This design was run with modified .lib files in place of the original ASAP7 PDK's. Gate delays, capacitances and power were changed (see the excerpt below), so these are not the results of the original ASAP7. The PDK's .lef, .gds and wire RC files are unchanged.

<file path="config.mk">
export PLATFORM = asap7
export DESIGN_NAME = ycr_mport_router_flat
export DESIGN_NICKNAME = d
export VERILOG_FILES = /design/src/rtl/ycr_mport_router_if.sv /design/src/rtl/ycr_mport_router.sv /design/src/flat_wrapper.sv
export SDC_FILE = /design/constraint.sdc
export NUM_CORES = 1
export LEC_CHECK = 0
export BC_NLDM_LIB_FILES = /design/modified/asap7sc7p5t_AO_RVT_FF_nldm_211120.lib /design/modified/asap7sc7p5t_INVBUF_RVT_FF_nldm_220122.lib /design/modified/asap7sc7p5t_OA_RVT_FF_nldm_211120.lib /design/modified/asap7sc7p5t_SIMPLE_RVT_FF_nldm_211120.lib /design/modified/asap7sc7p5t_SEQ_RVT_FF_nldm_220123.lib
export BUFFER_PORTS_ARGS = -buffer_cell BUFx4_ASAP7_75t_R
export CORE_UTILIZATION = 25
export CORNER = BC
export CTS_CLUSTER_DIAMETER = 40
export CTS_CLUSTER_SIZE = 16
export DETAILED_ROUTE_END_ITERATION = 8
export SYNTH_ARGS = -nofsm -noshare
export SYNTH_HDL_FRONTEND = slang
export SYNTH_SLANG_ARGS = --single-unit
</file>
<file path="constraint.sdc">
# times in ps, capacitances in fF
create_clock -name clk -period 770 [get_ports clk]
set_input_delay 77 -clock clk [delete_from_list [all_inputs] [get_ports clk]]
set_output_delay 77 -clock clk [all_outputs]
set_load 2 [all_outputs]
</file>
<file path="src/rtl/ycr_mport_router_if.sv">
// Bus bundle between NP requesting masters, the router and its single downstream slave.
// The slave modport is the router's view; the master modport is the surrounding environment.
interface ycr_mport_router_if #(
  parameter int unsigned NP   = 4,
  parameter int unsigned TIDW = 3,
  parameter int unsigned AW   = 32,
  parameter int unsigned DW   = 32,
  parameter int unsigned BW   = 3
);
  logic [NP-1:0]      m_req;
  logic [NP-1:0]      m_cmd;
  logic [2*NP-1:0]    m_width;
  logic [TIDW*NP-1:0] m_tid;
  logic [AW*NP-1:0]   m_addr;
  logic [BW*NP-1:0]   m_bl;
  logic [DW*NP-1:0]   m_wdata;
  logic [NP-1:0]      m_req_ack;
  logic [NP-1:0]      m_lack;
  logic [DW*NP-1:0]   m_rdata;
  logic [2*NP-1:0]    m_resp;

  logic               s_req;
  logic               s_cmd;
  logic [1:0]         s_width;
  logic [AW-1:0]      s_addr;
  logic [BW-1:0]      s_bl;
  logic [DW-1:0]      s_wdata;
  logic               s_req_ack;
  logic [DW-1:0]      s_rdata;
  logic [1:0]         s_resp;

  modport slave (
    input  m_req, m_cmd, m_width, m_tid, m_addr, m_bl, m_wdata,
    output m_req_ack, m_lack, m_rdata, m_resp,
    output s_req, s_cmd, s_width, s_addr, s_bl, s_wdata,
    input  s_req_ack, s_rdata, s_resp
  );

  modport master (
    output m_req, m_cmd, m_width, m_tid, m_addr, m_bl, m_wdata,
    input  m_req_ack, m_lack, m_rdata, m_resp,
    input  s_req, s_cmd, s_width, s_addr, s_bl, s_wdata,
    output s_req_ack, s_rdata, s_resp
  );
endinterface

</file>
<file path="src/rtl/ycr_mport_router.sv">
// Arbitrates NP masters onto one target port: IDLE picks a winner, CMD carries the request,
// RESP forwards response beats until a lock, an error or a response timeout ends the grant.
module ycr_mport_router #(
  parameter int unsigned NP       = 4,
  parameter int unsigned TIDW     = 3,
  parameter int unsigned AW       = 32,
  parameter int unsigned DW       = 32,
  parameter int unsigned BW       = 3,
  parameter int unsigned ARB_MODE = 0,
  parameter int unsigned LACK_EN  = 0,
  parameter int unsigned TMO      = 255
) (
  input  logic                  clk,
  input  logic                  rst_n,
  input  logic [TIDW-1:0]       target_id,
  ycr_mport_router_if.slave     bus,
  output logic [$clog2(NP)-1:0] gnt_id,
  output logic                  busy
);
  localparam int unsigned GW = $clog2(NP);
  localparam int unsigned CW = (TMO > 0) ? $clog2(TMO + 1) : 1;
  localparam logic [CW-1:0] CntMax = (TMO > 0) ? CW'(TMO) : {CW{1'b1}};

  localparam logic [1:0] RespNotRdy = 2'b00;
  localparam logic [1:0] RespOk     = 2'b01;
  localparam logic [1:0] RespEr     = 2'b10;
  localparam logic [1:0] RespLok    = 2'b11;

  typedef enum logic [1:0] {StIdle, StCmd, StResp} state_e;

  state_e        state_q;
  logic [GW-1:0] gnt_q, last_q;
  logic [CW-1:0] cnt_q;

  logic [NP-1:0] elig;
  logic [GW-1:0] win, idx;
  logic          any_elig;
  logic          g_req;
  logic          tmo_hit;
  logic [1:0]    resp_fwd;
  logic [31:0]   gi;

  assign gi       = 32'(gnt_q);
  assign g_req    = bus.m_req[gnt_q];
  assign any_elig = |elig;
  assign gnt_id   = gnt_q;
  assign busy     = (state_q != StIdle);

  always_comb begin
    elig = '0;
    for (int i = 0; i < NP; i++) begin
      elig[i] = bus.m_req[i] && (bus.m_tid[i*TIDW +: TIDW] == target_id);
    end
  end

  // Later loop iterations override earlier ones, so scan from lowest to highest priority.
  always_comb begin
    win = '0;
    idx = '0;
    if (ARB_MODE != 0) begin
      for (int i = NP - 1; i >= 0; i--) begin
        if (elig[i]) win = GW'(i);
      end
    end else begin
      for (int k = NP; k >= 1; k--) begin
        idx = GW'((32'(last_q) + 32'(k)) % NP);
        if (elig[idx]) win = idx;
      end
    end
  end

  // The count reaches TMO on this NOTRDY beat.
  assign tmo_hit = (TMO != 0) && (state_q == StResp) && (bus.s_resp == RespNotRdy) &&
                   ((32'(cnt_q) + 32'd1) == TMO);

  always_comb begin
    resp_fwd = bus.s_resp;
    if (bus.s_resp == RespLok && LACK_EN == 0) begin
      resp_fwd = RespOk;
    end else if (tmo_hit) begin
      resp_fwd = RespEr;
    end
  end

  always_comb begin
    bus.s_req     = 1'b0;
    bus.s_cmd     = 1'b0;
    bus.s_width   = '0;
    bus.s_addr    = '0;
    bus.s_bl      = '0;
    bus.s_wdata   = '0;
    bus.m_req_ack = '0;
    bus.m_lack    = '0;
    bus.m_rdata   = '0;
    bus.m_resp    = '0;
    unique case (state_q)
      StCmd: begin
        bus.s_req            = g_req;
        bus.s_cmd            = bus.m_cmd[gnt_q];
        bus.s_width          = bus.m_width[gi*2 +: 2];
        bus.s_addr           = bus.m_addr[gi*AW +: AW];
        bus.s_bl             = bus.m_bl[gi*BW +: BW];
        bus.s_wdata          = bus.m_wdata[gi*DW +: DW];
        bus.m_req_ack[gnt_q] = bus.s_req_ack & g_req;
      end
      StResp: begin
        bus.s_wdata              = bus.m_wdata[gi*DW +: DW];
        bus.m_rdata[gi*DW +: DW] = bus.s_rdata;
        bus.m_resp[gi*2 +: 2]    = resp_fwd;
        bus.m_lack[gnt_q]        = (bus.s_resp == RespLok);
      end
      default: ;
    endcase
  end

  always_ff @(posedge clk or negedge rst_n) begin
    if (!rst_n) begin
      state_q <= StIdle;
      gnt_q   <= '0;
      last_q  <= GW'(NP - 1);
      cnt_q   <= '0;
    end else begin
      unique case (state_q)
        StIdle: begin
          if (any_elig) begin
            gnt_q   <= win;
            state_q <= StCmd;
          end
        end
        StCmd: begin
          if (!g_req) begin
            state_q <= StIdle;
          end else if (bus.s_req_ack) begin
            state_q <= StResp;
            cnt_q   <= '0;
          end
        end
        StResp: begin
          if (bus.s_resp != RespNotRdy) begin
            cnt_q <= '0;
          end else if (cnt_q != CntMax) begin
            cnt_q <= cnt_q + CW'(1);
          end
          if (bus.s_resp == RespLok || bus.s_resp == RespEr || tmo_hit) begin
            last_q  <= gnt_q;
            state_q <= StIdle;
          end
        end
        default: state_q <= StIdle;
      endcase
    end
  end
endmodule
</file>
<file path="src/flat_wrapper.sv">
// flat-port wrapper written by rule: the top's interface ports become plain ports
module ycr_mport_router_flat 
#(
  parameter int unsigned NP       = 4,
  parameter int unsigned TIDW     = 3,
  parameter int unsigned AW       = 32,
  parameter int unsigned DW       = 32,
  parameter int unsigned BW       = 3,
  parameter int unsigned ARB_MODE = 0,
  parameter int unsigned LACK_EN  = 0,
  parameter int unsigned TMO      = 255
)
  (clk, rst_n, target_id, gnt_id, busy, bus_m_req, bus_m_cmd, bus_m_width, bus_m_tid, bus_m_addr, bus_m_bl, bus_m_wdata, bus_m_req_ack, bus_m_lack, bus_m_rdata, bus_m_resp, bus_s_req, bus_s_cmd, bus_s_width, bus_s_addr, bus_s_bl, bus_s_wdata, bus_s_req_ack, bus_s_rdata, bus_s_resp);
  ycr_mport_router_if #(.NP(NP), .TIDW(TIDW), .AW(AW), .DW(DW), .BW(BW)) bus_i ();
  input  logic clk;
  input  logic rst_n;
  input  logic [TIDW-1:0] target_id;
  output logic [$clog2(NP)-1:0] gnt_id;
  output logic busy;
  input wire logic [$bits(bus_i.m_req)-1:0] bus_m_req;
  input wire logic [$bits(bus_i.m_cmd)-1:0] bus_m_cmd;
  input wire logic [$bits(bus_i.m_width)-1:0] bus_m_width;
  input wire logic [$bits(bus_i.m_tid)-1:0] bus_m_tid;
  input wire logic [$bits(bus_i.m_addr)-1:0] bus_m_addr;
  input wire logic [$bits(bus_i.m_bl)-1:0] bus_m_bl;
  input wire logic [$bits(bus_i.m_wdata)-1:0] bus_m_wdata;
  output wire logic [$bits(bus_i.m_req_ack)-1:0] bus_m_req_ack;
  output wire logic [$bits(bus_i.m_lack)-1:0] bus_m_lack;
  output wire logic [$bits(bus_i.m_rdata)-1:0] bus_m_rdata;
  output wire logic [$bits(bus_i.m_resp)-1:0] bus_m_resp;
  output wire logic [$bits(bus_i.s_req)-1:0] bus_s_req;
  output wire logic [$bits(bus_i.s_cmd)-1:0] bus_s_cmd;
  output wire logic [$bits(bus_i.s_width)-1:0] bus_s_width;
  output wire logic [$bits(bus_i.s_addr)-1:0] bus_s_addr;
  output wire logic [$bits(bus_i.s_bl)-1:0] bus_s_bl;
  output wire logic [$bits(bus_i.s_wdata)-1:0] bus_s_wdata;
  input wire logic [$bits(bus_i.s_req_ack)-1:0] bus_s_req_ack;
  input wire logic [$bits(bus_i.s_rdata)-1:0] bus_s_rdata;
  input wire logic [$bits(bus_i.s_resp)-1:0] bus_s_resp;
  assign bus_i.m_req = bus_m_req;
  assign bus_i.m_cmd = bus_m_cmd;
  assign bus_i.m_width = bus_m_width;
  assign bus_i.m_tid = bus_m_tid;
  assign bus_i.m_addr = bus_m_addr;
  assign bus_i.m_bl = bus_m_bl;
  assign bus_i.m_wdata = bus_m_wdata;
  assign bus_m_req_ack = bus_i.m_req_ack;
  assign bus_m_lack = bus_i.m_lack;
  assign bus_m_rdata = bus_i.m_rdata;
  assign bus_m_resp = bus_i.m_resp;
  assign bus_s_req = bus_i.s_req;
  assign bus_s_cmd = bus_i.s_cmd;
  assign bus_s_width = bus_i.s_width;
  assign bus_s_addr = bus_i.s_addr;
  assign bus_s_bl = bus_i.s_bl;
  assign bus_s_wdata = bus_i.s_wdata;
  assign bus_i.s_req_ack = bus_s_req_ack;
  assign bus_i.s_rdata = bus_s_rdata;
  assign bus_i.s_resp = bus_s_resp;
  ycr_mport_router #(.NP(NP), .TIDW(TIDW), .AW(AW), .DW(DW), .BW(BW), .ARB_MODE(ARB_MODE), .LACK_EN(LACK_EN), .TMO(TMO)) u_core (.clk(clk), .rst_n(rst_n), .target_id(target_id), .bus(bus_i), .gnt_id(gnt_id), .busy(busy));
endmodule
</file>
<file path="asap7_excerpts/config.mk">
# From asap7/config.mk (excerpt)
# A value set with ?= is a default, which the design's own settings replace.
export DONT_USE_CELLS          = *x1p*_ASAP7* *xp*_ASAP7*
export DONT_USE_CELLS          += SDF* ICG*
export MIN_ROUTING_LAYER       ?= M2
export MIN_CLK_ROUTING_LAYER   ?= M4
export MAX_ROUTING_LAYER       ?= M7
</file>
<file path="asap7_excerpts/tech.lef">
# From asap7/lef/asap7_tech_1x_201209.lef (excerpt)
LAYER M2
  TYPE ROUTING ;
  DIRECTION HORIZONTAL ;
  WIDTH 0.018 ;
  PITCH 0.045 0.036 ;
END M2
LAYER M3
  TYPE ROUTING ;
  DIRECTION VERTICAL ;
  PITCH 0.036 ;
  WIDTH 0.018 ;
END M3
LAYER M4
  TYPE ROUTING ;
  DIRECTION HORIZONTAL ;
  PITCH 0.048 ;
  WIDTH 0.024 ;
END M4
LAYER M5
  TYPE ROUTING ;
  DIRECTION VERTICAL ;
  PITCH 0.048 ;
  WIDTH 0.024 ;
END M5
LAYER M6
  TYPE ROUTING ;
  DIRECTION HORIZONTAL ;
  PITCH 0.064 ;
  WIDTH 0.032 ;
END M6
LAYER M7
  TYPE ROUTING ;
  DIRECTION VERTICAL ;
  PITCH 0.064 ;
  WIDTH 0.032 ;
  TYPE ROUTING ;
  DIRECTION VERTICAL ;
END M7
# From asap7/lef/asap7sc7p5t_28_R_1x_220121a.lef (excerpt)
SITE asap7sc7p5t
  CLASS CORE ;
  SIZE 0.054 BY 0.270 ;
END asap7sc7p5t
</file>
<file path="asap7_excerpts/setRC.tcl">
# From asap7/setRC.tcl (excerpt)
# Resistance in kohm and capacitance in fF, per um of wire. Final timing uses extracted values instead.
set_layer_rc -layer M2 -resistance 4.62311E-02 -capacitance 1.84542E-01
set_layer_rc -layer M3 -resistance 3.63251E-02 -capacitance 1.53955E-01
set_layer_rc -layer M4 -resistance 2.03083E-02 -capacitance 1.89434E-01
set_layer_rc -layer M5 -resistance 1.93005E-02 -capacitance 1.71593E-01
set_layer_rc -layer M6 -resistance 1.18619E-02 -capacitance 1.76146E-01
set_layer_rc -layer M7 -resistance 1.25311E-02 -capacitance 1.47030E-01
set_wire_rc -signal -resistance 3.23151E-02 -capacitance 1.73323E-01
set_wire_rc -clock -resistance 5.13971E-02 -capacitance 1.44549E-01
</file>
<file path="asap7_excerpts/modified/cells.lib">
/* modified .lib (not the original values) */
/* Excerpt of the modified library that the flow read. It holds, for a selection of cell families,
   the type with the most instances after synthesis of the first run. Some cells of the worst setup
   path after synthesis of the first run are included. Some of that path's arcs have their delay
   table, with only the index points near the path's slews and loads. Where several tables fit an
   arc's edges, the slowest sets its delay; tables that set no delay on this path are left out. The
   other tables are samples, cut to their first index points. Units and nominal conditions, the same
   in each file, are given once. Everything else is left out. */
/* /design/modified/asap7sc7p5t_AO_RVT_FF_nldm_211120.lib (modified) */
library (asap7sc7p5t_AO_RVT_FF_nldm_211120) {
  delay_model : table_lookup;
  capacitive_load_unit (1,ff);
  leakage_power_unit : "1pW";
  time_unit : "1ps";
  voltage_unit : "1V";
  input_threshold_pct_fall : 50;
  input_threshold_pct_rise : 50;
  nom_voltage : 0.77;
  output_threshold_pct_fall : 50;
  output_threshold_pct_rise : 50;
  slew_lower_threshold_pct_fall : 10;
  slew_lower_threshold_pct_rise : 10;
  slew_upper_threshold_pct_fall : 90;
  slew_upper_threshold_pct_rise : 90;
  lu_table_template (delay_template_7x7_x1) {
    variable_1 : input_net_transition;
    variable_2 : total_output_net_capacitance;
  }
  power_lut_template (power_template_7x7_x1) {
    variable_1 : input_transition_time;
    variable_2 : total_output_net_capacitance;
  }
  cell (AO21x1_ASAP7_75t_R) {
    area : 0.08748;
    leakage_power () {
      value : 165.671;
    }
    pin (Y) {
      direction : output;
      function : "(A1 * A2) + (B)";
      timing () {
        related_pin : "A1";
        timing_sense : positive_unate;
        timing_type : combinational;
        cell_rise (delay_template_7x7_x1) {
          index_1 ("5, 10");
          index_2 ("0.72, 1.44");
          values ( \
            "17.1046, 20.2601", \
            "18.3226, 21.4831" \
          );
        }
      }
      internal_power () {
        related_pin : "B";
        when : "(!A1 * !A2)";
        rise_power (power_template_7x7_x1) {
          index_1 ("5, 10, 20");
          index_2 ("0.72, 1.44");
          values ( \
            "0.174388, 0.182592", \
            "0.166015, 0.172766", \
            "0.161112, 0.167231" \
          );
        }
      }
    }
    pin (A1) {
      direction : input;
      capacitance : 0.533207;
    }
    pin (A2) {
      direction : input;
      capacitance : 0.545389;
    }
    pin (B) {
      direction : input;
      capacitance : 0.545638;
    }
  }
}
/* /design/modified/asap7sc7p5t_INVBUF_RVT_FF_nldm_220122.lib (modified) */
library (asap7sc7p5t_INVBUF_RVT_FF_nldm_211120) {
  lu_table_template (delay_template_7x7_x1) {
    variable_1 : input_net_transition;
    variable_2 : total_output_net_capacitance;
  }
  cell (BUFx2_ASAP7_75t_R) {
    area : 0.0729;
    leakage_power () {
      value : 105.244;
    }
    pin (Y) {
      direction : output;
      function : "A";
    }
    pin (A) {
      direction : input;
      capacitance : 0.484715;
    }
  }
  cell (BUFx3_ASAP7_75t_R) {
    area : 0.08748;
    pin (Y) {
      direction : output;
      function : "A";
      timing () {
        related_pin : "A";
        timing_sense : positive_unate;
        timing_type : combinational;
        cell_fall (delay_template_7x7_x1) {
          index_1 ("20, 40");
          index_2 ("2.88, 5.76, 11.52");
          values ( \
            "28.0916, 32.2179, 39.5328", \
            "35.2541, 39.5635, 47.0223" \
          );
        }
      }
    }
    pin (A) {
      direction : input;
      capacitance : 0.582551;
    }
  }
  cell (INVx1_ASAP7_75t_R) {
    area : 0.04374;
    leakage_power () {
      value : 45.6627;
    }
    pin (Y) {
      direction : output;
      function : "!A";
      timing () {
        related_pin : "A";
        timing_sense : negative_unate;
        timing_type : combinational;
        cell_rise (delay_template_7x7_x1) {
          index_1 ("20, 40");
          index_2 ("1.44, 2.88");
          values ( \
            "18.9495, 26.3619", \
            "25.2334, 35.1627" \
          );
        }
      }
    }
    pin (A) {
      direction : input;
      capacitance : 0.738413;
    }
  }
  cell (INVx3_ASAP7_75t_R) {
    area : 0.0729;
    pin (Y) {
      direction : output;
      function : "!A";
      timing () {
        related_pin : "A";
        timing_sense : negative_unate;
        timing_type : combinational;
        cell_fall (delay_template_7x7_x1) {
          index_1 ("40, 80");
          index_2 ("1.44, 2.88, 5.76");
          values ( \
            "12.3285, 17.0176, 24.375", \
            "15.0253, 21.2808, 31.1324" \
          );
        }
      }
    }
    pin (A) {
      direction : input;
      capacitance : 2.11621;
    }
  }
}
/* /design/modified/asap7sc7p5t_OA_RVT_FF_nldm_211120.lib (modified) */
library (asap7sc7p5t_OA_RVT_FF_nldm_211120) {
  lu_table_template (delay_template_7x7_x1) {
    variable_1 : input_net_transition;
    variable_2 : total_output_net_capacitance;
  }
  power_lut_template (power_template_7x7_x1) {
    variable_1 : input_transition_time;
    variable_2 : total_output_net_capacitance;
  }
  cell (OA211x2_ASAP7_75t_R) {
    area : 0.11664;
    leakage_power () {
      value : 169.2;
    }
    pin (Y) {
      direction : output;
      function : "(A1 * B * C) + (A2 * B * C)";
      timing () {
        related_pin : "C";
        timing_sense : positive_unate;
        timing_type : combinational;
        when : "(A1 * A2 * B)";
        cell_fall (delay_template_7x7_x1) {
          index_1 ("10, 20, 40");
          index_2 ("1.44, 2.88, 5.76");
          values ( \
            "44.7261, 49.2777, 56.4962", \
            "49.844, 54.4033, 61.5982", \
            "60.9118, 65.4741, 72.6484" \
          );
        }
      }
      internal_power () {
        related_pin : "C";
        when : "(!A1 * A2 * B)";
        rise_power (power_template_7x7_x1) {
          index_1 ("5, 10, 20");
          index_2 ("1.44, 2.88");
          values ( \
            "0.263639, 0.270531", \
            "0.261195, 0.267853", \
            "0.25816, 0.263785" \
          );
        }
      }
    }
    pin (A1) {
      direction : input;
      capacitance : 0.530343;
    }
    pin (A2) {
      direction : input;
      capacitance : 0.559011;
    }
    pin (B) {
      direction : input;
      capacitance : 0.428277;
    }
    pin (C) {
      direction : input;
      capacitance : 0.438316;
    }
  }
}
/* /design/modified/asap7sc7p5t_SIMPLE_RVT_FF_nldm_211120.lib (modified) */
library (asap7sc7p5t_SIMPLE_RVT_FF_nldm_250407) {
  lu_table_template (delay_template_7x7) {
    variable_1 : input_net_transition;
    variable_2 : total_output_net_capacitance;
  }
  power_lut_template (power_template_7x7) {
    variable_1 : input_transition_time;
    variable_2 : total_output_net_capacitance;
  }
  cell (AND2x2_ASAP7_75t_R) {
    area : 0.08748;
    cell_leakage_power : 108.754;
    leakage_power () {
      value : 108.754;
    }
    pin (Y) {
      direction : output;
      function : "(A * B)";
      timing () {
        related_pin : "B";
        timing_sense : positive_unate;
        timing_type : combinational;
        cell_rise (delay_template_7x7) {
          index_1 ("20, 40, 80");
          index_2 ("1.44, 2.88");
          values ( \
            "23.1558, 26.2548", \
            "27.528, 30.6896", \
            "33.2159, 36.4354" \
          );
        }
      }
      internal_power () {
        related_pin : "B";
        rise_power (power_template_7x7) {
          index_1 ("5, 10, 20");
          index_2 ("1.44, 2.88");
          values ( \
            "1.051, 1.0861", \
            "1.03511, 1.06579", \
            "1.01511, 1.03409" \
          );
        }
      }
    }
    pin (A) {
      direction : input;
      capacitance : 0.650356;
    }
    pin (B) {
      direction : input;
      capacitance : 0.663563;
    }
  }
  cell (NAND2x1_ASAP7_75t_R) {
    area : 0.08748;
    cell_leakage_power : 165.032;
    leakage_power () {
      value : 165.032;
    }
    pin (Y) {
      direction : output;
      function : "(!A) + (!B)";
      timing () {
        related_pin : "A";
        timing_sense : negative_unate;
        timing_type : combinational;
        cell_rise (delay_template_7x7) {
          index_1 ("5, 10, 20");
          index_2 ("0.72, 1.44, 2.88");
          values ( \
            "10.3141, 12.9771, 18.1536", \
            "12.494, 15.1729, 20.3846", \
            "16.3514, 19.5389, 24.9561" \
          );
        }
      }
    }
    pin (A) {
      direction : input;
      capacitance : 1.20846;
    }
    pin (B) {
      direction : input;
      capacitance : 1.21022;
    }
  }
  cell (NOR2x1_ASAP7_75t_R) {
    area : 0.08748;
    cell_leakage_power : 88.076;
    leakage_power () {
      value : 88.076;
    }
    pin (Y) {
      direction : output;
      function : "(!A * !B)";
      timing () {
        related_pin : "A";
        timing_sense : negative_unate;
        timing_type : combinational;
        cell_rise (delay_template_7x7) {
          index_1 ("5, 10, 20");
          index_2 ("0.72, 1.44, 2.88");
          values ( \
            "6.86443, 8.7756, 12.5136", \
            "8.09743, 10.0696, 13.8263", \
            "9.68593, 12.0373, 16.2116" \
          );
        }
      }
    }
    pin (A) {
      direction : input;
      capacitance : 1.13302;
    }
    pin (B) {
      direction : input;
      capacitance : 1.14836;
    }
  }
  cell (OR2x2_ASAP7_75t_R) {
    area : 0.08748;
    cell_leakage_power : 268.065;
    leakage_power () {
      value : 268.065;
    }
    pin (Y) {
      direction : output;
      function : "(A) + (B)";
    }
    pin (A) {
      direction : input;
      capacitance : 0.57986;
    }
    pin (B) {
      direction : input;
      capacitance : 0.577762;
    }
  }
  cell (OR5x1_ASAP7_75t_R) {
    area : 0.11664;
    pin (Y) {
      direction : output;
      function : "(A) + (B) + (C) + (D) + (E)";
      timing () {
        related_pin : "D";
        timing_sense : positive_unate;
        timing_type : combinational;
        cell_fall (delay_template_7x7) {
          index_1 ("10, 20, 40");
          index_2 ("0.72, 1.44");
          values ( \
            "58.4663, 64.2795", \
            "61.4918, 67.3048", \
            "66.5975, 72.4634" \
          );
        }
      }
    }
    pin (A) {
      direction : input;
      capacitance : 0.573013;
    }
    pin (B) {
      direction : input;
      capacitance : 0.527703;
    }
    pin (C) {
      direction : input;
      capacitance : 0.525679;
    }
    pin (D) {
      direction : input;
      capacitance : 0.526089;
    }
    pin (E) {
      direction : input;
      capacitance : 0.567265;
    }
  }
  cell (TIEHIx1_ASAP7_75t_R) {
    area : 0.04374;
    cell_leakage_power : 1.61726;
    leakage_power () {
      value : 1.61726;
    }
    pin (H) {
      direction : output;
      function : "1";
    }
  }
  cell (XNOR2x2_ASAP7_75t_R) {
    area : 0.16038;
    cell_leakage_power : 182.151;
    leakage_power () {
      value : 182.151;
    }
    pin (Y) {
      direction : output;
      function : "(A * B) + (!A * !B)";
      timing () {
        related_pin : "A";
        timing_sense : non_unate;
        timing_type : combinational;
        cell_rise (delay_template_7x7) {
          index_1 ("5, 10");
          index_2 ("1.44, 2.88");
          values ( \
            "38.153, 42.325", \
            "40.2789, 44.4608" \
          );
        }
      }
    }
    pin (A) {
      direction : input;
      capacitance : 1.24458;
    }
    pin (B) {
      direction : input;
      capacitance : 1.16649;
    }
  }
}
/* /design/modified/asap7sc7p5t_SEQ_RVT_FF_nldm_220123.lib (modified) */
library (asap7sc7p5t_SEQ_RVT_FF_nldm_220123) {
  lu_table_template (delay_template_7x7) {
    variable_1 : input_net_transition;
    variable_2 : total_output_net_capacitance;
  }
  cell (DFFASRHQNx1_ASAP7_75t_R) {
    area : 0.37908;
    leakage_power () {
      value : 350.835;
    }
    pin (QN) {
      direction : output;
      function : "IQN";
      timing () {
        related_pin : "CLK";
        timing_sense : non_unate;
        timing_type : rising_edge;
        cell_rise (delay_template_7x7) {
          index_1 ("5, 10");
          index_2 ("2.88, 5.76");
          values ( \
            "76.4039, 92.3726", \
            "78.9251, 94.8905" \
          );
        }
      }
    }
    pin (CLK) {
      direction : input;
      capacitance : 0.442774;
    }
    pin (D) {
      direction : input;
      capacitance : 0.548618;
    }
    pin (RESETN) {
      direction : input;
      capacitance : 0.70656;
    }
    pin (SETN) {
      direction : input;
      capacitance : 1.02472;
    }
    ff (IQN,IQNN) {
      clear : "!SETN";
      clocked_on : "CLK";
      next_state : "!D";
      preset : "!RESETN";
    }
  }
}
</file>
The following results are with the modified .lib, not the original.
# The excerpt's cells in the synthesized netlist of the first run
# cell count total_area_um2
set synth_cells_by_type {}
lappend synth_cells_by_type {AND2x2 159 13.909}
lappend synth_cells_by_type {AO21x1 153 13.384}
lappend synth_cells_by_type {BUFx2 85 6.196}
lappend synth_cells_by_type {OA211x2 74 8.631}
lappend synth_cells_by_type {OR2x2 73 6.386}
lappend synth_cells_by_type {INVx1 19 0.831}
lappend synth_cells_by_type {DFFASRHQNx1 14 5.307}
lappend synth_cells_by_type {XNOR2x2 12 1.925}
lappend synth_cells_by_type {NAND2x1 10 0.875}
lappend synth_cells_by_type {NOR2x1 9 0.787}
lappend synth_cells_by_type {BUFx3 5 0.437}
lappend synth_cells_by_type {OR5x1 3 0.350}
lappend synth_cells_by_type {INVx3 1 0.073}
lappend synth_cells_by_type {TIEHIx1 1 0.044}
lappend synth_cells_by_type {{types not in the excerpt (14)} 177 16.767}
lappend synth_cells_by_type {total 795 75.903}

# Worst setup path after synthesis of the first run, arc by arc
# OpenSTA, ideal clock, no wires.
dict set report synth_path_start {
  path_kind {register to output}
  launch_clk_at_ps 0.0
}
# cell arc edges input_slew_ps load_cap_fF cell_delay_ps
set synth_path_arcs {}
lappend synth_path_arcs {DFFASRHQNx1 CLK->QN rise->rise 0.0 4.01 80.1}
lappend synth_path_arcs {INVx3 A->Y rise->fall 55.9 4.99 24.8}
lappend synth_path_arcs {OA211x2 C->Y fall->fall 32.0 1.66 57.2}
lappend synth_path_arcs {OR5x1 D->Y fall->fall 18.6 0.58 60.0}
lappend synth_path_arcs {BUFx3 A->Y fall->fall 20.3 6.09 32.8}
lappend synth_path_arcs {INVx1 A->Y fall->rise 20.6 2.65 25.4}
lappend synth_path_arcs {AND2x2 B->Y rise->rise 33.2 2.00 27.3}
dict set report synth_capture {
  arrival_time_ps 307.5
  required_ps 693.0
  setup_slack_ps 385.5
}

The following results are with the modified .lib, not the original.
==> impl_metrics.env, run 1 <==
export IMPL_outcome="complete, no violations"
export IMPL_fin_crit_ps=650
export IMPL_ys_types=28
export IMPL_final_max_slew_violation_count=0
export IMPL_area_growth_pct=73.0
export IMPL_synth_top_area_share=0.183
export IMPL_rsz0062_at_grt="false"
export IMPL_yosysMostFrequentCell="AND2x2"
export IMPL_cts_max_level=1
export IMPL_path_class="reg -> out"
export IMPL_cp_required_ps=693
export IMPL_nNetsFinal=1619
export IMPL_cts_buffers=3
export IMPL_ant_nets=0
export IMPL_slowest_delay_ps=121
export IMPL_endpoint_kind="primary output"
export IMPL_cp_arrival_ps=573
export IMPL_worst_slew_pin_slew_ps=247
export IMPL_synth_ff_type="DFFASRHQNx1"
export IMPL_port_buffers=553
export IMPL_maxCapViolCount=0
export IMPL_critPathMaxFanout=34
export IMPL_clkTransAtPathRegs_ps=20
export IMPL_placementRows=64
export IMPL_fill_cells=1662
export IMPL_p_leak_nw=144
export IMPL_overflow=0
export IMPL_antenna_cells=0
export IMPL_yosys_area_top_type="AND2x2"
export IMPL_syn_area_per_cell_um2=0.0955
export IMPL_pin_count=554
export IMPL_cts_setup_buffers=0
export IMPL_vias_per_cell=7.01
export IMPL_crit_start="u_core.gnt_id[1]"
export IMPL_post_cts_resize_count=0
export IMPL_final_util=0.437
export IMPL_num_vias=9879
export IMPL_r2r_start="u_core.gnt_id[1]"
export IMPL_yosys_warnings=1
export IMPL_grt_pass1_wl_um=5470
export IMPL_wl_m4_um=567
export IMPL_dp_hpwl_um=3080
export IMPL_critPathLaunchType="register"
export IMPL_routedWlPerCell_um=2.69
export IMPL_path_cells="INVx3 > OA211x2 > OR5x1 > INVx1 > AND2x2 > BUFx4"
export IMPL_tns_ps=0
export IMPL_cts_tree="built"
export IMPL_root_buffer="BUFx4"
export IMPL_core_area_um2=300
export IMPL_fp_dieW_um=19.4
export IMPL_drc=0
export IMPL_min_path_type="in -> async"
export IMPL_slowest_stage="DFFASRHQNx1"
export IMPL_worst_clock_skew_ps=1.68
export IMPL_clock_sinks=14
export IMPL_netlist_instances=795
export IMPL_finalHoldViolCount=0
export IMPL_max_clock_freq_ghz=1.54
export IMPL_syn_area_um2=75.9
export IMPL_cts_hold_buf=0
export IMPL_synth_common_cells="159 x AND2x2, 153 x AO21x1, 138 x AND3x1"
export IMPL_dr_pass1_iters=4
export IMPL_clk_latency_ps=57
export IMPL_final_setup_viol_count=0
export IMPL_grt_pass1_vias=8880
export IMPL_totalWireLength_um=3790
export IMPL_m3_length_um=1510
export IMPL_initial_core_util=0.253
export IMPL_synth_area_leaders="AND2x2 18%, AO21x1 18%, AND3x1 16%, OA211x2 11%, OR2x2 8.4%"
export IMPL_grt_usage=0.116
export IMPL_ys_seq_area_frac=0.0699
export IMPL_cts_max_path_buffers=2
export IMPL_place_gp_congestion=0.637
export IMPL_dieArea_um2=377
export IMPL_fin_crit_sh=0.844
export IMPL_powerDensity_mw_per_mm2=8000
export IMPL_drt_initial_drc_count=259
export IMPL_ys_ff_latch=14
export IMPL_ir_drop_mv=2.43
export IMPL_async_reset_ff_frac=1.00
export IMPL_die_h_um=19.4
export IMPL_wl_m2_um=1280
export IMPL_grt_max_degree=95
export IMPL_layout_drive_gt1_share=0.694
export IMPL_maxSlewHeadroom=0.228
==> routing by layer <==
layer	part of all wire	vias to the layer above	track usage
M4	0.15	375	0.0780
M1	-	3744	-
M5	0.11	2	0.0685
M7	0	-	0
M2	0.34	4868	0.230
M3	0.40	890	0.199
M6	0	0	0
==> through the flow <==
step,total power [mW],cells,instance area (um^2),hold slack [ps],worst slack [ps]
2_1_floorplan,0.773,808,76.5,34.4,385
3_3_place_gp,1.02,1406,131,72.7,195
3_5_place_dp,1.02,1406,131,72.1,187
4_1_cts,1.04,1410,131,16.1,120
5_1_grt,1.08,1410,131,14.6,99.0
6_report,1.05,1410,131,14.8,120
==> kinds of logic after synthesis <==
logic type / synth area share
simple gates: 0.478
compound gates: 0.320
buf+inv: 0.100
xor+xnor: 0.0317
flops: 0.0699
other cells: 0.000576
==> worst max-delay path: cells and delay by family, from the launching register on <==
family                 cells  cell delay [ps]
AOI/OAI and AO/OA          1               95
and+or+nand+nor            2              130
buffers and inverters      3              164
DFF                        1              121
==> power breakdown <==
| group | internal, mW | switching, mW | leakage, nW |
|---|---|---|---|
| clock | 0.0120 | 0.00885 | 0.382 |
| combinational | 0.598 | 0.362 | 141 |
| sequential | 0.0547 | 0.0142 | 2.72 |
==> cell type report <==
type,count,area [um^2],share of cell area
flip-flops and latches,14,5.31,0.0404
inverters,21,1.01,0.00766
repair buffers,560,57.2,0.436
clock buffers,4,0.423,0.00322
multi-input cells,669,63.0,0.480
tie cells,14,0.612,0.00466
well taps,128,3.73,0.0284
==> path summary, 6_finish.rpt <==
path	cells past startpoint	end	slack, ps
worst max-delay path	6	bus_m_req_ack[3]	120
worst min-delay path	1	u_core.state_q[1]	15
worst max register to register	5	u_core.cnt_q[3]	284
worst min register to register	1	u_core.cnt_q[7]	73
max in group asynchronous	1	u_core.last_q[0]	719
min in group clk	3	u_core.state_q[0]	53
==> layout by cell type (no fill, tap or decap), types with 10 or more instances in the layout <==
| cell type | netlist | routed |
|---|---|---|
| AND2x2 | 159 | 158 |
| AND3x1 | 138 | 138 |
| AO21x1 | 153 | 153 |
| BUFx4 | 0 | 556 |
| DFFASRHQNx1 | 14 | 14 |
| INVx1 | 19 | 19 |
| NAND2x1 | 10 | 10 |
| OA211x2 | 74 | 74 |
| OR2x2 | 73 | 73 |
| TIEHIx1 | 1 | 14 |
| XNOR2x2 | 12 | 12 |
==> registers in the layout, summed over array words and instances (netlist names) <==
name and flops:
u_core.cnt_q 8, u_core.gnt_id 2, u_core.state_q 2, u_core.last_q 2
(Power assumes the default switching activity.)
==> run 2, diff against run 1 <==
Clock period 770 ps to 650 ps, I/O delays scaled along.
The following results are with the modified .lib, not the original.
==> run 2 against run 1 <==
  * Total power grew 18%
  * Routed wire length grew 2.5%
  * Clock-buffer cell count is the same
  * Via count shrank 0.56%
  * Register-to-register slack lost 24 ps
  * Critical path depth is the same
  * Sequential power grew 19%
  * Worst hold slack lost 10 ps
  * First-iteration DRC count grew 4.6%
  * Clock skew grew 1.1 ps
==> impl_metrics.env, run 2 (synthesis results as in run 1) <==
export IMPL_cts_max_level=1
export IMPL_area_growth_pct=73.2
export IMPL_pin_count=554
export IMPL_largest_reg_flops=8
export IMPL_drc=0
export IMPL_fin_crit_sh=0.908
export IMPL_dr_pass1_iters=4
export IMPL_ir_drop_mv=3.13
export IMPL_max_clock_freq_ghz=1.69
export IMPL_critPathMaxFanout=76
export IMPL_placed_cell_area_um2=131
export IMPL_regMostFlops="u_core.cnt_q"
export IMPL_p_leak_nw=144
export IMPL_clk_latency_ps=58
export IMPL_cp_arrival_ps=525
export IMPL_rsz0062_at_grt="false"
export IMPL_grt_pass1_vias=8762
export IMPL_final_max_slew_violation_count=0
export IMPL_nNetsFinal=1621
export IMPL_powerDensity_mw_per_mm2=9420
export IMPL_initial_core_util=0.253
export IMPL_cts_setup_buffers=0
export IMPL_fp_dieW_um=19.4
export IMPL_finalHoldViolCount=0
export IMPL_vias_per_cell=6.96
export IMPL_reg2regPathDepth=5
export IMPL_overflow=0
export IMPL_root_buffer="BUFx4"
export IMPL_die_h_um=19.4
export IMPL_grt_usage=0.117
export IMPL_core_area_um2=300
export IMPL_num_vias=9824
export IMPL_dieArea_um2=377
export IMPL_maxCapViolCount=0
export IMPL_post_cts_resize_count=0
export IMPL_routedWlPerCell_um=2.75
export IMPL_antenna_cells=0
export IMPL_maxSlewHeadroom=0.218
export IMPL_critPathLaunchType="register"
export IMPL_cts_max_path_buffers=2
export IMPL_cp_required_ps=585
export IMPL_worst_clock_skew_ps=2.79
export IMPL_ant_nets=0
export IMPL_layout_common_cells="556 x BUFx4, 158 x AND2x2, 153 x AO21x1"
export IMPL_outcome="complete, no violations"
export IMPL_endpoint_kind="primary output"
export IMPL_tns_ps=0
export IMPL_totalWireLength_um=3890
export IMPL_path_class="reg -> out"
export IMPL_cts_buffers=3
export IMPL_worst_slew_pin_slew_ps=250
export IMPL_min_path_type="in -> async"
export IMPL_drt_initial_drc_count=271
export IMPL_layout_drive_gt1_share=0.695
export IMPL_port_buffers=553
export IMPL_cts_hold_buf=0
export IMPL_r2r_end="u_core.cnt_q[3]"
export IMPL_clock_sinks=14
export IMPL_grt_pass1_wl_um=5540
export IMPL_r2r_start="u_core.gnt_id[1]"
export IMPL_placementRows=64
export IMPL_final_setup_viol_count=0
export IMPL_final_common_cell="BUFx4"
export IMPL_design_area_um2=131
export IMPL_dp_hpwl_um=3110
export IMPL_fin_crit_ps=590
export IMPL_clkTransAtPathRegs_ps=22
export IMPL_cts_tree="built"
export IMPL_r2r_setup_slack_ps=260
export IMPL_place_gp_congestion=0.635
export IMPL_grt_max_degree=120
-- run 2: changes by cell type in the layout (fill, tap and decap cells not counted) --
cell / change
BUFx3: +2
-- run 2: layer usage --
layer / track usage / up-vias / wire, um / part of all wire
M1: - / 3748 / - / -
M2: 0.239 / 4852 / 1340 / 0.34
M3: 0.202 / 861 / 1560 / 0.40
M4: 0.0723 / 361 / 552 / 0.14
M5: 0.0688 / 2 / 437 / 0.11
M6: 0 / 0 / 0 / 0
M7: 0 / - / 0 / 0
-- run 2: area by class of cell --
cell class | instances | area (um^2)
tap | 128 | 3.73
timing repair buffer | 562 | 57.4
clock buffer | 4 | 0.423
multi-input combinational | 669 | 63.0
inverter | 21 | 1.01
fill | 1653 | 169
tie | 14 | 0.612
sequential | 14 | 5.31
-- run 2: worst max-delay path, cell delays in order, from the launching register on --
cell	delay, ps
DFFASRHQNx1	130
BUFx3	104
AND2x2	59
AO21x1	23
OR2x2	32
OA211x2	43
BUFx4	36
-- run 2: metrics by stage --
stage,std cells,power (mW),hold slack [ps],utilization,setup slack (ps)
floorplan,808,0.915,22.4,-,277
global placement,1408,1.21,68.0,0.436,145
detailed placement,1408,1.21,68.0,0.436,141
CTS,1412,1.24,4.43,0.438,76.1
global route,1412,1.28,4.08,0.438,46.8
finish,1412,1.24,4.45,0.438,59.5
-- run 2: worst max path at each step --
| stage | from | end | slack [ps] | cells past startpoint |
|---|---|---|---|---|
| final | u_core.gnt_id[0] | bus_s_addr[25] | 60 | 6 |
| after global routing | u_core.gnt_id[0] | bus_s_wdata[27] | 47 | 6 |
| after CTS | u_core.gnt_id[0] | bus_s_bl[1] | 76 | 6 |
| after detailed placement | u_core.gnt_id[0] | bus_s_bl[1] | 141 | 6 |
| after global placement | u_core.gnt_id[0] | bus_s_wdata[3] | 145 | 6 |
| after floorplan | u_core.gnt_id[1] | bus_m_req_ack[0] | 277 | 6 |
-- run 2: power breakdown --
group          internal [mW]  switching, mW  leakage [nW]
combinational          0.700          0.432           141
clock                 0.0142         0.0103         0.382
sequential            0.0648         0.0171          2.72
==> run 3, diff against run 2 <==
Settings changed: CELL_PAD_IN_SITES_DETAIL_PLACEMENT set to 1, CELL_PAD_IN_SITES_GLOBAL_PLACEMENT set to 1, CORE_UTILIZATION 25 to 26, PLACE_DENSITY_LB_ADDON set to 0.1.
The following results are with the modified .lib, not the original.
==> run 3 against run 2 <==
  * The flow now finishes with violations (max-slew violations)
  * Sequential power grew 3.2%
  * Total power shrank 0.17%
  * Fmax grew 0.55%
  * First-iteration DRC count grew 34%
  * Register-to-register slack lost 50 ps
  * Combinational power is essentially flat
  * Critical path type unchanged
==> impl_metrics.env, run 3 (synthesis results as in run 1) <==
export IMPL_outcome="complete, but fails checks"
export IMPL_violations="max-slew violations"
export IMPL_fin_crit_sh=0.903
export IMPL_placementRows=62
export IMPL_grt_pass1_vias=9352
export IMPL_cp_arrival_ps=522
export IMPL_m3_length_um=1690
export IMPL_ir_drop_mv=2.77
export IMPL_grt_usage=0.134
export IMPL_powerDensity_mw_per_mm2=9420
export IMPL_largest_reg_flops=8
export IMPL_die_h_um=19.1
export IMPL_cts_max_level=1
export IMPL_reg2regPathDepth=4
export IMPL_wl_m4_um=774
export IMPL_routedWlPerCell_um=3.04
export IMPL_grt_pass1_wl_um=5940
export IMPL_final_max_slew_violation_count=92
export IMPL_endpoint_kind="primary output"
export IMPL_wl_m2_um=1380
export IMPL_instances_no_fill=1406
export IMPL_drt_initial_drc_count=362
export IMPL_pwr_share_comb=0.911
export IMPL_rsz0062_at_grt="false"
export IMPL_cts_tree="built"
export IMPL_final_common_cell="BUFx4"
export IMPL_r2r_setup_slack_ps=211
export IMPL_min_path_type="in -> async"
export IMPL_place_inst=1402
export IMPL_cts_max_path_buffers=2
export IMPL_initial_core_util=0.267
export IMPL_layout_common_cells="556 x BUFx4, 158 x AND2x2, 153 x AO21x1"
export IMPL_power_mw=1.24
export IMPL_r2r_end="u_core.cnt_q[3]"
export IMPL_cts_buffers=3
export IMPL_clkTransAtPathRegs_ps=21
export IMPL_core_area_um2=285
export IMPL_layout_drive_gt1_share=0.694
export IMPL_critPathLaunchType="register"
export IMPL_clock_sinks=14
export IMPL_grt_max_degree=141
export IMPL_fp_dieW_um=19.1
export IMPL_finalHoldViolCount=0
export IMPL_post_cts_resize_count=0
export IMPL_r2r_start="u_core.gnt_id[1]"
export IMPL_dr_pass1_iters=4
export IMPL_dieArea_um2=364
export IMPL_internal_power_mw=0.781
export IMPL_p_seq_frac=0.068
export IMPL_port_buffers=553
export IMPL_critPathMaxFanout=17
export IMPL_tns_ps=0
export IMPL_p_sw_mw=0.454
export IMPL_root_buffer="BUFx4"
export IMPL_area_growth_pct=72.9
export IMPL_place_gp_congestion=0.626
export IMPL_clk_latency_ps=58
export IMPL_drc=0
export IMPL_worst_slew_pin_slew_ps=360
export IMPL_cts_setup_buffers=0
export IMPL_antenna_cells=0
export IMPL_worst_clock_skew_ps=3.24
export IMPL_ant_nets=0
export IMPL_overflow=0
export IMPL_regMostFlops="u_core.cnt_q"
export IMPL_p_leak_nw=144
export IMPL_maxCapViolCount=0
export IMPL_final_setup_viol_count=0
export IMPL_path_class="reg -> out"
export IMPL_fin_crit_ps=587
export IMPL_cp_required_ps=585
export IMPL_max_clock_freq_ghz=1.70
export IMPL_sw_frac_of_total=0.368
export IMPL_pin_count=554
export IMPL_num_vias=9908
export IMPL_cts_hold_buf=0
export IMPL_dp_hpwl_um=3500
export IMPL_nNetsFinal=1619
export IMPL_vias_per_cell=7.05
export IMPL_maxSlewHeadroom=-0.126
export IMPL_pwr_share_clk=0.020
export IMPL_totalWireLength_um=4280
[run 3: cell count changes in the layout (fill, tap and decap cells not counted)]
cell   change
BUFx3      -2
[run 3: critical path, stage by stage (launching register included)]
cell and delay [ps]:
DFFASRHQNx1 143, OA211x2 106, OR5x1 102, INVx1 51
AND2x2 29, BUFx4 29
[run 3: area by class of cell]
cell class	count	area, um^2
tap	124	3.62
timing repair buffer	560	57.2
inverter	21	1.01
multi-input combinational	669	63.0
tie	14	0.612
clock buffer	4	0.423
fill	2155	154
sequential	14	5.31
[run 3: power groups by stage]
stage | clock network, mW | logic, mW | registers [mW]
after floorplan | 0 | 0.843 | 0.0721
after global placement | 0 | 1.12 | 0.0858
after detailed placement | 0 | 1.12 | 0.0861
after CTS | 0.0251 | 1.12 | 0.0846
after global routing | 0.0264 | 1.17 | 0.0856
final | 0.0249 | 1.13 | 0.0845
[run 3: layer usage]
layer | track usage | vias to the layer above | part of all wire
M1 | - | 3744 | -
M2 | 0.248 | 4961 | 0.32
M3 | 0.233 | 879 | 0.39
M4 | 0.112 | 322 | 0.18
M5 | 0.0745 | 2 | 0.10
M6 | 0 | 0 | 0
M7 | 0 | - | 0
[run 3: per-stage QoR]
stage	util	hold WS, ps	worst slack (ps)	cell area [um^2]
2_1_floorplan	-	22.4	277	76.5
3_3_place_gp	0.459	68.2	137	131
3_5_place_dp	0.459	67.9	133	131
4_1_cts	0.461	3.05	64.7	131
5_1_grt	0.461	0.698	49.2	131
6_report	0.461	0.721	62.8	131
[run 3: how the worst max path moves through the flow]
stage | start | to
floorplan | u_core.gnt_id[1] | bus_m_req_ack[0]
global placement | u_core.gnt_id[1] | bus_m_req_ack[0]
detailed placement | u_core.gnt_id[1] | bus_m_req_ack[1]
CTS | u_core.gnt_id[1] | bus_m_req_ack[2]
global route | u_core.gnt_id[1] | bus_m_req_ack[0]
finish | u_core.gnt_id[1] | bus_m_req_ack[1]
